===== src/rtl/shared_mem_arbiter.sv =====
// rtl/shared_mem_arbiter.sv - IF/DM arbiter for the shared off-chip SRAM port
//
// Purpose: grants the single SRAM port to either the instruction-fetch (IF) or
// the data-memory (DM) requester. Each access is held for WAIT_CYCLES+1 cycles,
// and the winner then gets a one-cycle acknowledge together with its read data.
// All outputs are registered.
//
// Ports:
//   clk, rst                 clock, synchronous active-high reset
//   if_req/if_addr           IF request (level) and word address
//   if_rdata/if_ack          IF read data and completion pulse
//   dm_req/dm_we/dm_be       DM request (level), write flag, byte enables
//   dm_addr/dm_wdata         DM word address and write data
//   dm_rdata/dm_ack          DM read data and completion pulse
//   mem_cs/mem_we/mem_be     SRAM chip select, write strobe, byte enables
//   mem_addr/mem_wdata       SRAM word address and write data
//   mem_rdata                SRAM read data
//   busy                     arbiter not idle (CPU stall source)
//
// Build option: define MEM_ARB_FAIR_EN to let IF through after MAX_DM_BURST
// consecutive DM grants made while IF was waiting. Without it, DM has strict
// priority.

module shared_mem_arbiter #(
  parameter int ADDR_W       = 20,
  parameter int WAIT_CYCLES  = 2,
  parameter int MAX_DM_BURST = 4
) (
  input  logic              clk,
  input  logic              rst,
  input  logic              if_req,
  input  logic [ADDR_W-1:0] if_addr,
  output logic [31:0]       if_rdata,
  output logic              if_ack,
  input  logic              dm_req,
  input  logic              dm_we,
  input  logic [3:0]        dm_be,
  input  logic [ADDR_W-1:0] dm_addr,
  input  logic [31:0]       dm_wdata,
  output logic [31:0]       dm_rdata,
  output logic              dm_ack,
  output logic              mem_cs,
  output logic              mem_we,
  output logic [3:0]        mem_be,
  output logic [ADDR_W-1:0] mem_addr,
  output logic [31:0]       mem_wdata,
  input  logic [31:0]       mem_rdata,
  output logic              busy
);

  localparam logic [1:0] S_IDLE   = 2'd0;
  localparam logic [1:0] S_ACCESS = 2'd1;
  localparam logic [1:0] S_DONE   = 2'd2;

  localparam logic [3:0] WAIT_LAST = 4'(WAIT_CYCLES);

  // Both counters are 4 bits wide, so larger settings cannot be honoured.
  if (WAIT_CYCLES < 0 || WAIT_CYCLES > 15 || MAX_DM_BURST < 0 || MAX_DM_BURST > 15) begin : g_param_check
    $error("shared_mem_arbiter: WAIT_CYCLES and MAX_DM_BURST must be within 0..15");
  end

  logic [1:0]        state_q, state_d;
  logic [3:0]        cnt_q, cnt_d;
  logic              grant_dm_q, grant_dm_d;
  logic              busy_q, busy_d;
  logic              mem_cs_q, mem_cs_d;
  logic              mem_we_q, mem_we_d;
  logic [3:0]        mem_be_q, mem_be_d;
  logic [ADDR_W-1:0] mem_addr_q, mem_addr_d;
  logic [31:0]       mem_wdata_q, mem_wdata_d;
  logic [31:0]       if_rdata_q, if_rdata_d;
  logic [31:0]       dm_rdata_q, dm_rdata_d;
  logic              if_ack_q, if_ack_d;
  logic              dm_ack_q, dm_ack_d;
  logic              dm_wins;

`ifdef MEM_ARB_FAIR_EN
  localparam logic [3:0] BURST_LIM = 4'(MAX_DM_BURST);
  logic [3:0] fair_q, fair_d;
`endif

  always_comb begin
    state_d     = state_q;
    cnt_d       = cnt_q;
    grant_dm_d  = grant_dm_q;
    busy_d      = busy_q;
    mem_cs_d    = mem_cs_q;
    mem_we_d    = mem_we_q;
    mem_be_d    = mem_be_q;
    mem_addr_d  = mem_addr_q;
    mem_wdata_d = mem_wdata_q;
    if_rdata_d  = if_rdata_q;
    dm_rdata_d  = dm_rdata_q;
    if_ack_d    = 1'b0;
    dm_ack_d    = 1'b0;

`ifdef MEM_ARB_FAIR_EN
    fair_d  = fair_q;
    // Once DM has used up its burst while IF waits, IF takes the next slot.
    dm_wins = dm_req && !(if_req && (fair_q == BURST_LIM));
`else
    dm_wins = dm_req;
`endif

    case (state_q)
      S_IDLE: begin
        if (dm_wins) begin
          state_d     = S_ACCESS;
          cnt_d       = 4'd0;
          grant_dm_d  = 1'b1;
          busy_d      = 1'b1;
          mem_cs_d    = 1'b1;
          mem_we_d    = dm_we;
          mem_be_d    = dm_we ? dm_be : 4'hF;
          mem_addr_d  = dm_addr;
          mem_wdata_d = dm_wdata;
`ifdef MEM_ARB_FAIR_EN
          fair_d      = if_req ? fair_q + 4'd1 : 4'd0;
`endif
        end else if (if_req) begin
          state_d     = S_ACCESS;
          cnt_d       = 4'd0;
          grant_dm_d  = 1'b0;
          busy_d      = 1'b1;
          mem_cs_d    = 1'b1;
          mem_we_d    = 1'b0;
          mem_be_d    = 4'hF;
          mem_addr_d  = if_addr;
          mem_wdata_d = 32'h0;
`ifdef MEM_ARB_FAIR_EN
          fair_d      = 4'd0;
`endif
        end
      end

      S_ACCESS: begin
        if (cnt_q == WAIT_LAST) begin
          // Last access cycle: sample the SRAM and release the bus together,
          // so the data is already valid when the ack is seen.
          state_d  = S_DONE;
          mem_cs_d = 1'b0;
          mem_we_d = 1'b0;
          mem_be_d = 4'h0;
          if (grant_dm_q) begin
            dm_ack_d = 1'b1;
            if (!mem_we_q) begin
              dm_rdata_d = mem_rdata;
            end
          end else begin
            if_ack_d   = 1'b1;
            if_rdata_d = mem_rdata;
          end
        end else begin
          cnt_d = cnt_q + 4'd1;
        end
      end

      S_DONE: begin
        state_d = S_IDLE;
        busy_d  = 1'b0;
      end

      default: begin
        state_d  = S_IDLE;
        busy_d   = 1'b0;
        mem_cs_d = 1'b0;
        mem_we_d = 1'b0;
        mem_be_d = 4'h0;
      end
    endcase
  end

  always_ff @(posedge clk) begin
    if (rst) begin
      state_q     <= S_IDLE;
      cnt_q       <= 4'd0;
      grant_dm_q  <= 1'b0;
      busy_q      <= 1'b0;
      mem_cs_q    <= 1'b0;
      mem_we_q    <= 1'b0;
      mem_be_q    <= 4'h0;
      mem_addr_q  <= '0;
      mem_wdata_q <= 32'h0;
      if_rdata_q  <= 32'h0;
      dm_rdata_q  <= 32'h0;
      if_ack_q    <= 1'b0;
      dm_ack_q    <= 1'b0;
`ifdef MEM_ARB_FAIR_EN
      fair_q      <= 4'd0;
`endif
    end else begin
      state_q     <= state_d;
      cnt_q       <= cnt_d;
      grant_dm_q  <= grant_dm_d;
      busy_q      <= busy_d;
      mem_cs_q    <= mem_cs_d;
      mem_we_q    <= mem_we_d;
      mem_be_q    <= mem_be_d;
      mem_addr_q  <= mem_addr_d;
      mem_wdata_q <= mem_wdata_d;
      if_rdata_q  <= if_rdata_d;
      dm_rdata_q  <= dm_rdata_d;
      if_ack_q    <= if_ack_d;
      dm_ack_q    <= dm_ack_d;
`ifdef MEM_ARB_FAIR_EN
      fair_q      <= fair_d;
`endif
    end
  end

  assign if_rdata  = if_rdata_q;
  assign if_ack    = if_ack_q;
  assign dm_rdata  = dm_rdata_q;
  assign dm_ack    = dm_ack_q;
  assign mem_cs    = mem_cs_q;
  assign mem_we    = mem_we_q;
  assign mem_be    = mem_be_q;
  assign mem_addr  = mem_addr_q;
  assign mem_wdata = mem_wdata_q;
  assign busy      = busy_q;

endmodule


===== config.mk =====
export PLATFORM = asap7
export DESIGN_NAME = shared_mem_arbiter
export DESIGN_NICKNAME = d
export VERILOG_FILES = /design/src/rtl/shared_mem_arbiter.sv
export SDC_FILE = /design/constraint.sdc
export NUM_CORES = 1
export LEC_CHECK = 0
export BUFFER_PORTS_ARGS = -buffer_cell BUFx3_ASAP7_75t_R
export CORE_AREA = 1 1 15.6 15.8
export CORNER = BC
export CTS_CLUSTER_DIAMETER = 8
export DETAILED_ROUTE_END_ITERATION = 10
export DIE_AREA = 0 0 16.6 16.8
export PLACE_DENSITY = 0.72
export SYNTH_ARGS = -nofsm -noshare
export SYNTH_HDL_FRONTEND = slang
export SYNTH_SLANG_ARGS = --single-unit

===== constraint.sdc =====
# times in ps, capacitances in fF
create_clock -name clk -period 210 [get_ports clk]
set_input_delay 0 -clock clk [delete_from_list [all_inputs] [get_ports clk]]
set_output_delay 0 -clock clk [all_outputs]
set_load 10 [all_outputs]

# Word-level counts from Yosys, hierarchy flattened
# Index checks and enable logic that the tools add are counted.
# word_totals
register_bits	132
inputBits	113
output_inout_bits	125
# classes
n_addsub	1
n_eq_ne	6
muxes	28
n_bitwise	5
reduce_logical	11
# op_table
operator	n
32-bit 2-to-1 mux	2
20-bit 2-to-1 mux	2
4-bit 2-to-1 mux	7
4-bit one-hot mux with 3 select lines	1
3-bit AND reduction	3
1-bit 2-to-1 mux	8
4-bit one-hot mux with 2 select lines	1
2-bit 2-to-1 mux	3
1-bit one-hot mux with 3 select lines	2
2-bit AND reduction	3
1-bit inverter	5
4-bit by 1-bit adder with 4-bit output (second input constant)	1
4-bit by 2-bit == test with 1-bit output (second input constant)	1
2-bit inequality test (second input constant)	2
2-bit one-hot mux with 2 select lines	1
4-bit AND reduction	1
2-bit nonzero test	2
3-bit inequality test (second input constant)	1
3-bit OR reduction	1
2-bit by 1-bit == test with 1-bit output (second input constant)	1
2-bit == test (second input constant)	1
2-bit zero test	1
1-bit one-hot mux with 2 select lines	1

# Logic depth before layout (Yosys ltp)
# Gate-level depths: netlist (run 1).
# depth
depth_word	3
ltp_mapped	7

# Worst setup path before layout (run 1)
# OpenSTA, ideal clock, no wires.
# synth_path
kind	flip-flop to flip-flop
startpoint	reg mem_we_q (netlist: mem_we)
endpoint	reg dm_rdata_q[11] (netlist: dm_rdata[11])
arrival_ps	176.4
slack_ps	23.5
stages_incl_launch_ff	7
path_buffers	2
cell_sequence	DFFHQNx1 > INVx1 > OR2x2 > BUFx2 > BUFx2 > OR3x1 > OA211x2
# synth_between
elab_chain_len	2
# synth_lines
element	line_no	source
from (decl)	67	logic mem_we_q, mem_we_d;
from (signal assigned)	197	mem_we_q <= mem_we_d;
1-bit inverter (no line)	n/a	
4-bit AND reduction (no line)	n/a	
to (signal assigned)	202	dm_rdata_q <= dm_rdata_d;
to (decl)	72	logic [31:0] dm_rdata_q, dm_rdata_d;
# No other way between the ends.
# A chain may end at the register's enable or synchronous reset.

# Final worst setup path (run 1)
# layout_path
startpoint	reg state_q[1]
endpoint	reg mem_wdata_q[9] (netlist: mem_wdata[9])
# layout_between
elab_chain_len	2
# layout_lines
element	line_no	source
from (decl)	62	logic [1:0] state_q, state_d;
from (signal assigned)	192	state_q <= state_d;
2-bit zero test	105	case (state_q)
2-bit AND reduction (no line)	n/a	
to (signal assigned)	200	mem_wdata_q <= mem_wdata_d;
to (decl)	70	logic [31:0] mem_wdata_q, mem_wdata_d;
# No other way between the ends.

==> results of run 1 <==
[critical path, stage by stage (launching register included)]
cell	delay, ps
DFFHQNx1	40
BUFx3	23
AND2x4	17
OAI21x1	10
BUFx6f	19
AO32x1	38
BUFx2	16
AND2x2	13
BUFx2	13
[per-stage QoR]
| step | setup TNS [ps] | hold WS, ps | utilization |
|---|---|---|---|
| 6_report | -18.81 | 2.149 | 0.6603 |
| 5_1_grt | 0 | 0.1534 | 0.6603 |
| 2_1_floorplan | 0 | 8.684 | - |
| 4_1_cts | 0 | -36.04 | 0.5921 |
| 3_5_place_dp | 0 | 20.86 | 0.4951 |
| 3_3_place_gp | 0 | 20.66 | 0.4951 |
[flip-flops by register name, summed over array words and instances (netlist names)]
name        flops
state_q         2
if_ack          1
mem_addr       20
mem_cs          1
mem_wdata      32
dm_rdata       32
dm_ack          1
busy            1
cnt_q           4
mem_be          4
if_rdata       32
grant_dm_q      1
mem_we          1
[how the worst max path moves through the flow]
stage                     startpoint       endpoint  cells after the start
after floorplan               mem_we   dm_rdata[11]                      6
after global placement      cnt_q[2]   dm_rdata[24]                      5
after detailed placement    cnt_q[2]   dm_rdata[22]                      5
after CTS                 state_q[1]  mem_wdata[10]                      8
after global routing      state_q[1]   mem_addr[16]                      7
final                     state_q[1]   mem_wdata[9]                      8
[layout make-up]
type	count	area (sq um)
fill	924	71.95
timing repair buffer	659	52.11
sequential	132	38.49
multi-input combinational	314	33.56
inverter	152	6.707
clock buffer	24	5.176
tap	108	3.149
clock inverter	7	0.6415
[logic make-up after synthesis]
logic type                count (synthesis)  share of synthesized area
AOI/OAI and AO/OA                       188                     0.2623
xor gates and xnor gates                  1                   0.001919
DFF                                     132                     0.4607
and+or+nand+nor                         125                     0.1375
buffers and inverters                   209                     0.1377
[layout by cell type, fill, tap and decap left out]
master / instances
BUFx6f: 5
INVx1: 149
AND2x4: 1
BUFx4f: 2
NOR2x1: 8
AND5x1: 4
BUFx10: 16
AOI211x1: 20
OAI22x1: 1
OR4x1: 1
OR2x2: 6
AO33x2: 1
OA211x2: 85
INVx3: 4
BUFx24: 2
BUFx2: 400
BUFx12: 3
NAND2x2: 1
BUFx4: 1
AO32x1: 32
BUFx3: 254
AOI21x1: 3
INVx2: 2
XNOR2x2: 1
AND5x2: 1
NAND2x1: 23
AO21x1: 40
OR3x1: 36
OA21x2: 5
INVx5: 3
INVx6: 1
AND3x1: 5
OAI21x1: 1
OR5x1: 1
DFFHQNx1: 132
NOR3x1: 1
AND2x2: 37
[metal layers]
metal | share of wire | wire length, um
M4 | 0.12 | 325
M2 | 0.33 | 893
M6 | 0 | 0
M7 | 0 | 0
M3 | 0.50 | 1342
M5 | 0.046 | 124
[power groups by stage]
stage / Combinational (mW) / Clock, mW / Sequential [mW]
global placement: 0.483 / 0 / 1.06
global route: 0.695 / 1.18 / 1.03
CTS: 0.566 / 1.14 / 1.03
detailed placement: 0.484 / 0 / 1.06
finish: 0.677 / 1.14 / 1.03
floorplan: 0.344 / 0 / 1.05
[repair_timing]
action / CTS / global route
resized for setup: 0 / 0
setup buffers: 0 / 0
hold buffers: 202 / 198
hold endpoints to repair: 130 / 104
==> qor.txt, run 1 <==
status: finished, violations left
failing checks: negative setup slack
Pre-Repair DR Iteration Count: 4
worst-margin pin slew: 158.6 ps
grt ovf: 0
#FFs+latches synth: 132
Comb pwr share: 0.238
syn_nets: 768
switch share: 0.2789
setup slack, reg-to-reg: -5 ps
M4 GRT Util: 0.05145
Total GRT Usage: 0.09571
worst IR drop on VDD: 7.634 mV
Pwr per Cell Area: 20350 mW/mm^2
pre-CTS setup slack: 18.49 ps
worst rel slew slack: 0.5044
total detailed-routing wirelength: 2685 um
Die H: 16.80 um
reg-to-reg endpoint: mem_wdata[9]
GRT Max-Usage Layer: M2
Synth cell types: 31
FMAX: 4.651 GHz
Final GP Congestion: 0.5490
DR vias: 8777
CTS tree: done
CTS Buf Count: 17
global routing usage on M2: 0.2011
Clk pwr share: 0.401
share of cells above drive strength 1: 0.6452
period utilization: 1.024
Hold/Removal Path Class: in -> reg
vias in the first global route: 7334
Post-Syn Area per Cell: 0.1276 sq um
final instance area: 139.8 sq um
drc violations: 0
top cells by area, synth: DFFHQNx1, OA211x2, INVx1
dpl hpwl: 1427 um
Max Transition Viols Final: 0
clk_skew: 3.126 ps
DR WL/cell: 1.923 um
clock latency on the worst-skew pair: 60 ps
WHS Path Cells: 5
RSZ-0062 raised after global routing: no
Rows: 54
M3 Usage GRT: 0.1875
vias per cell: 6.287
Top FF cell, synth: DFFHQNx1
clk buf depth: 2
I/O pins: 238
# diodes: 0
Placement Cell Area: 104.9 sq um
critical path class: reg -> reg
CP Data Arrival Time: 271 ps
# H-tree levels: 4
CP max FO: 40
sequential share of the synthesized area: 0.4607
Core Area: 211.8 sq um
endpoints failing setup: 10
yosys warns: 1
cell taking the most area after synthesis: DFFHQNx1
internal cell power: 2.052 mW
clock slew at reported path FFs: 11 ps
ys async rst share: 0
post-synth top area share: 0.4607
clock root buffer: BUFx4
final hold violations: 0
DR iter-0 viols: 194
Seq pwr share: 0.362
# placed instances: 965
Starting Density: 0.3945
worst r2r path cells: 8
P_sw: 0.7938 mW
largest net degree at the start of global routing: 73
worst hold start: if_req
first-pass GRT wire length: 3507 um
Leakage: 94.52 nW
setup slack after layout: -4.987 ps
Area Growth Syn to Fin: 67.35%
Final ANT Viol Nets: 0
Die X: 16.60 um
minimum clock period: 215.0 ps
worst path required time: 266 ps
count leader, synth: INVx1
CP endpoint kind: flip-flop
FF-to-FF Start: state_q[1]
port bufs: 237
Pwr Total: 2.846 mW
Max-Cap Viols: 0
startpoint types: flip-flop
Commonest cells post-synth: INVx1, DFFHQNx1, OA211x2
Post-Synthesis Cells: 655
Die ar.: 278.9 sq um
clk sinks: 132
Cell Area, Synth: 83.56 sq um
non-filler instance count after layout: 1396
WHS Endpoint: mem_addr[14]
Layout Nets: 1389
No activity file was read; power rests on OpenSTA's default activity.
==> run 2, diff against run 1 <==
- MAX_ROUTING_LAYER: default -> M5
- SLEW_MARGIN: default -> 20
- clock period: 210 -> 205 ps (I/O delays scaled with it)
==> qor.txt, run 2 (synthesized netlist as in run 1, its figures left out) <==
worst IR drop on VDD: 7.495 mV
slowest cell delay on critical path: 42 ps
Final Util: 0.6694
first-pass GRT wire length: 3581 um
setup slack, reg-to-reg: 1 ps
# placed instances: 967
# H-tree levels: 4
largest net degree at the start of global routing: 51
grt ovf: 0
clock root buffer: BUFx4
FMAX: 4.909 GHz
most frequent cells in the layout: BUFx2, BUFx3, INVx1
Starting Density: 0.3945
Core Area: 211.8 sq um
Die X: 16.60 um
clk sinks: 132
Top Family by Delay on Critical Path: buffers and inverters
minimum clock period: 203.7 ps
Area Growth Syn to Fin: 69.66%
multi-input combinational cell area: 33.56 sq um
endpoints failing setup: 0
Die H: 16.80 um
Register Area: 38.49 sq um
clk buf depth: 2
period utilization: 0.9936
commonest non-fill, non-tap cell in the layout: BUFx2
vias per cell: 6.222
port bufs: 237
final hold violations: 0
DR iter-0 viols: 240
I/O pins: 238
internal cell power: 2.221 mW
Fill cells: 963
Leakage: 96.48 nW
share of cells above drive strength 1: 0.6495
Final GP Congestion: 0.5874
Max Transition Viols Final: 0
worst path bufs/invs: 4
dpl hpwl: 1447 um
non-filler instance count after layout: 1412
critical path class: reg -> reg
# diodes: 0
worst rel slew slack: 0.7193
Final ANT Viol Nets: 0
Clk pwr share: 0.424
Hold/Removal Path Class: in -> reg
final setup TNS: 0 ps
clock latency on the worst-skew pair: 62 ps
Total GRT Usage: 0.1277
DR vias: 8786
total detailed-routing wirelength: 2775 um
Seq pwr share: 0.347
clk_skew: 4.658 ps
CP endpoint kind: flip-flop
drc violations: 0
vias in the first global route: 7447
Pre-Repair DR Iteration Count: 4
cells along the critical path: BUFx4f > AND2x4 > OAI21x1 > BUFx4f > AO32x1 > BUFx2 > AND2x2 > BUFx2
CTS tree: done
P_sw: 0.8158 mW
wire length on M2: 927 um
switch share: 0.2686
Layout Nets: 1404
routed wl M3: 1382 um
status: finished clean
Die ar.: 278.9 sq um
CTS Buf Count: 17
Comb pwr share: 0.229
CP max FO: 16
Slowest-stage cell, CP: DFFHQNx1
Rows: 54
worst path required time: 262 ps
worst-margin pin slew: 89.82 ps
Pwr Total: 3.037 mW
DR WL/cell: 1.965 um
startpoint types: flip-flop
clock slew at reported path FFs: 13 ps
Pwr per Cell Area: 21420 mW/mm^2
CP Data Arrival Time: 261 ps
M4 WL: 323 um
Max-Cap Viols: 0
run 2: changes by cell type in the layout (fill, tap and decap cells not counted), sizes merged:
cell / delta
INV: -2
BUF: +18
run 2: worst paths after layout:
check | from | to | cells after the start
setup / recovery | state_q[1] | mem_wdata[19] | 8
hold / removal | if_req | mem_addr[14] | 5
setup reg to reg | state_q[1] | mem_wdata[19] | 8
hold reg to reg | mem_addr[10] | mem_addr[10] | 1
run 2: power by group through the flow:
stage / logic, mW / clock network, mW / registers, mW
final: 0.695 / 1.29 / 1.05
after global routing: 0.716 / 1.33 / 1.05
after CTS: 0.580 / 1.29 / 1.05
after detailed placement: 0.496 / 0 / 1.08
after global placement: 0.495 / 0 / 1.08
after floorplan: 0.352 / 0 / 1.08
run 2: cell type report:
cell class	instances	area share
inverter	152	0.04731
sequential	132	0.2715
timing repair buffer	674	0.3763
clock buffer	27	0.04258
multi-input combinational	314	0.2368
clock inverter	5	0.003291
tap	108	0.02222
run 2: stage by stage:
step / area, sq um / hold slack [ps] / setup slack [ps]
final: 141.8 / 2.929 / 1.302
after global routing: 141.8 / 0.4692 / -2.213
after CTS: 126.3 / -36.07 / 7.497
after detailed placement: 105.0 / 20.81 / 16.70
after global placement: 105.0 / 20.67 / 19.78
after floorplan: 83.56 / 8.684 / 18.53
run 2: worst min-delay path, cell delays in order:
cell and delay, ps:
BUFx2 11, BUFx3 13, OAI21x1 13, BUFx4f 20, AOI211x1 17
run 2: what timing repair did:
action / in CTS / in global routing
hold endpoints to repair: 130 / 104
setup buffers: 0 / 0
hold buffers: 202 / 211
gates resized for setup: 0 / 5
endpoints found under the setup margin: 0 / 20
run 2: metal layers:
| metal | GRT usage | share of wire | vias to the layer above |
|---|---|---|---|
| M1 | - | - | 3462 |
| M2 | 0.2169 | 0.33 | 4502 |
| M3 | 0.1843 | 0.50 | 680 |
| M4 | 0.05145 | 0.12 | 142 |
| M5 | 0.02989 | 0.051 | 0 |
| M6 | - | 0 | 0 |
| M7 | - | 0 | - |
==> run 3, diff against run 2 <==
- ABC_AREA: default -> 1
- CORE_AREA: 1 1 15.6 15.8 -> 1 1 16.9 17.1
- DIE_AREA: 0 0 16.6 16.8 -> 0 0 17.9 18.1
- PLACE_DENSITY: 0.72 -> 0.71
==> qor.txt, run 3 <==
status: finished, violations left
failing checks: negative hold slack
drc violations: 0
commonest non-fill, non-tap cell in the layout: BUFx2
Commonest cells post-synth: INVx1, DFFHQNx1, AOI21x1
post-synthesis xor/xnor area fraction: 0
Rows: 59
ys async rst share: 0
area share of fa/ha/maj cells after synthesis: 0
Die H: 18.10 um
sequential share of the synthesized area: 0.3859
setup slack, reg-to-reg: 4 ps
minimum clock period: 201.1 ps
Top FF cell, synth: DFFHQNx1
vias per cell: 6.051
CTS Buf Count: 17
clock latency on the worst-skew pair: 61 ps
reg-to-reg endpoint: dm_rdata[26]
Cell Area, Synth: 99.76 sq um
# H-tree levels: 4
CP max FO: 18
worst IR drop on VDD: 6.600 mV
RSZ-0062 raised after global routing: yes
Final ANT Viol Nets: 0
Post-Syn Area per Cell: 0.1335 sq um
worst r2r path cells: 8
final hold violations: 10
Slowest-stage cell, CP: DFFHQNx1
Post-Synthesis Cells: 747
FF-to-FF Start: cnt_q[1]
Total GRT Usage: 0.1194
post-synth top area share: 0.3859
Placement Cell Area: 120.1 sq um
DR iter-0 viols: 130
Hold Slack: -13.69 ps
# placed instances: 1072
Core Area: 252.0 sq um
DR WL/cell: 1.899 um
CP Data Arrival Time: 258 ps
#FFs+latches synth: 132
Simple-Gate Fraction of Synth Area: 0.1906
Max Transition Viols Final: 0
clk buf depth: 2
endpoints failing setup: 0
Pre-Repair DR Iteration Count: 4
Starting Density: 0.3958
critical path class: reg -> reg
FMAX: 4.973 GHz
worst-margin pin slew: 196.4 ps
vias in the first global route: 7996
Area Growth Syn to Fin: 62.44%
Layout Nets: 1581
worst rel slew slack: 0.3863
main combinational cell family by area after synthesis: compound AO/OA/AOI/OAI gates
first-pass GRT wire length: 3861 um
Final GP Congestion: 0.6012
non-filler instance count after layout: 1599
startpoint types: flip-flop
DR vias: 9676
Synth cell types: 23
Hold/Removal Path Class: in -> reg
clk_skew: 3.548 ps
CP endpoint: dm_rdata[26]
Final Util: 0.6429
grt ovf: 0
I/O pins: 238
count leader, synth: INVx1
clk sinks: 132
Pwr Total: 2.973 mW
clock root buffer: BUFx4
slowest cell delay on critical path: 49 ps
Worst path depth: 8
top cells by area, synth: DFFHQNx1, NAND3x1, AOI21x1
Most common cell on crit path: BUFx2
cell taking the most area after synthesis: DFFHQNx1
clock slew at reported path FFs: 12 ps
syn_nets: 860
most frequent cells in the layout: BUFx2, BUFx3, INVx1
period utilization: 0.9810
Pwr per Cell Area: 18350 mW/mm^2
# diodes: 0
port bufs: 237
worst path bufs/invs: 4
Top Family by Delay on Critical Path: buffers and inverters
CTS tree: done
cells along the critical path: INVx3 > NAND2x2 > NOR3x2 > BUFx6f > NAND3x1 > BUFx2 > AOI21x1 > BUFx2
Max-Cap Viols: 0
total detailed-routing wirelength: 3037 um
worst path required time: 262 ps
Compound-Gate Fraction of Synth Area: 0.2841
CP endpoint kind: flip-flop
yosys warns: 1
final instance area: 162.0 sq um
dpl hpwl: 1624 um
largest net degree at the start of global routing: 50
Die X: 17.90 um
Critical Path Start: cnt_q[1]
Die ar.: 324.0 sq um
Leakage: 107.7 nW
share of cells above drive strength 1: 0.5685
-- run 3: cell types whose count changed after synthesis, moves of 32 or more --
cell / previous run / this run
OR3x1: 36 / 0
NAND3x1: 0 / 70
AOI21x1: 3 / 95
AO32x1: 32 / 0
AND2x2: 37 / 3
OA211x2: 85 / 0
OAI21x1: 1 / 67
-- run 3: worst min-delay path by stage --
stage | from | endpoint | slack [ps] | cells past startpoint
after floorplan | dm_wdata[0] | mem_wdata[0] | 3 | 2
after global placement | dm_wdata[14] | mem_wdata[14] | 15 | 3
after detailed placement | dm_wdata[11] | mem_wdata[11] | 15 | 3
after CTS | mem_rdata[31] | dm_rdata[31] | -43 | 3
after global routing | dm_addr[7] | mem_addr[7] | -16 | 6
final | dm_addr[18] | mem_addr[18] | -14 | 6
-- run 3: timing repair --
item / in CTS / in global routing
hold buffers: 223 / 268
gates resized for setup: 0 / 4
endpoints found under the setup margin: 0 / 23
setup buffers: 0 / 3
hold endpoints to repair: 130 / 85
-- run 3: cell type report --
class,instances,area [sq um]
multi-input cells,401,47.52
flip-flops and latches,132,38.53
clock inverters,8,0.6998
fillers,1137,90.00
well taps,118,3.441
clock buffers,24,4.899
repair buffers,761,60.06
inverters,155,6.896
-- run 3: where the power goes --
part / switching (mW) / internal [mW]
combinational: 0.443 / 0.353
sequential: 0.0218 / 1.03
clock: 0.441 / 0.687
-- run 3: routing by layer --
metal,routed length (um),global-route usage,vias up
M1,-,-,3838
M2,1026,0.1962,5080
M3,1553,0.1764,603
M4,304,0.04384,155
M5,153,0.03438,0
M6,0,-,0
M7,0,-,-
-- run 3: tightest hold or removal path, stage by stage --
cell,delay [ps]
BUFx3,10
NAND2x1,6
OA21x2,12
BUFx2,12
AOI21x1,6
BUFx2,13
-- run 3: cell families after synthesis --
group | Yosys count
buf+inv | 215
flops | 132
compound gates | 250
simple gates | 150
-- run 3: per-stage QoR --
stage / setup WS (ps) / setup TNS (ps)
2_1_floorplan: 38.35 / 0
3_3_place_gp: 24.78 / 0
3_5_place_dp: 23.65 / 0
4_1_cts: 0.2838 / 0
5_1_grt: -0.3308 / -0.4343
6_report: 3.894 / 0
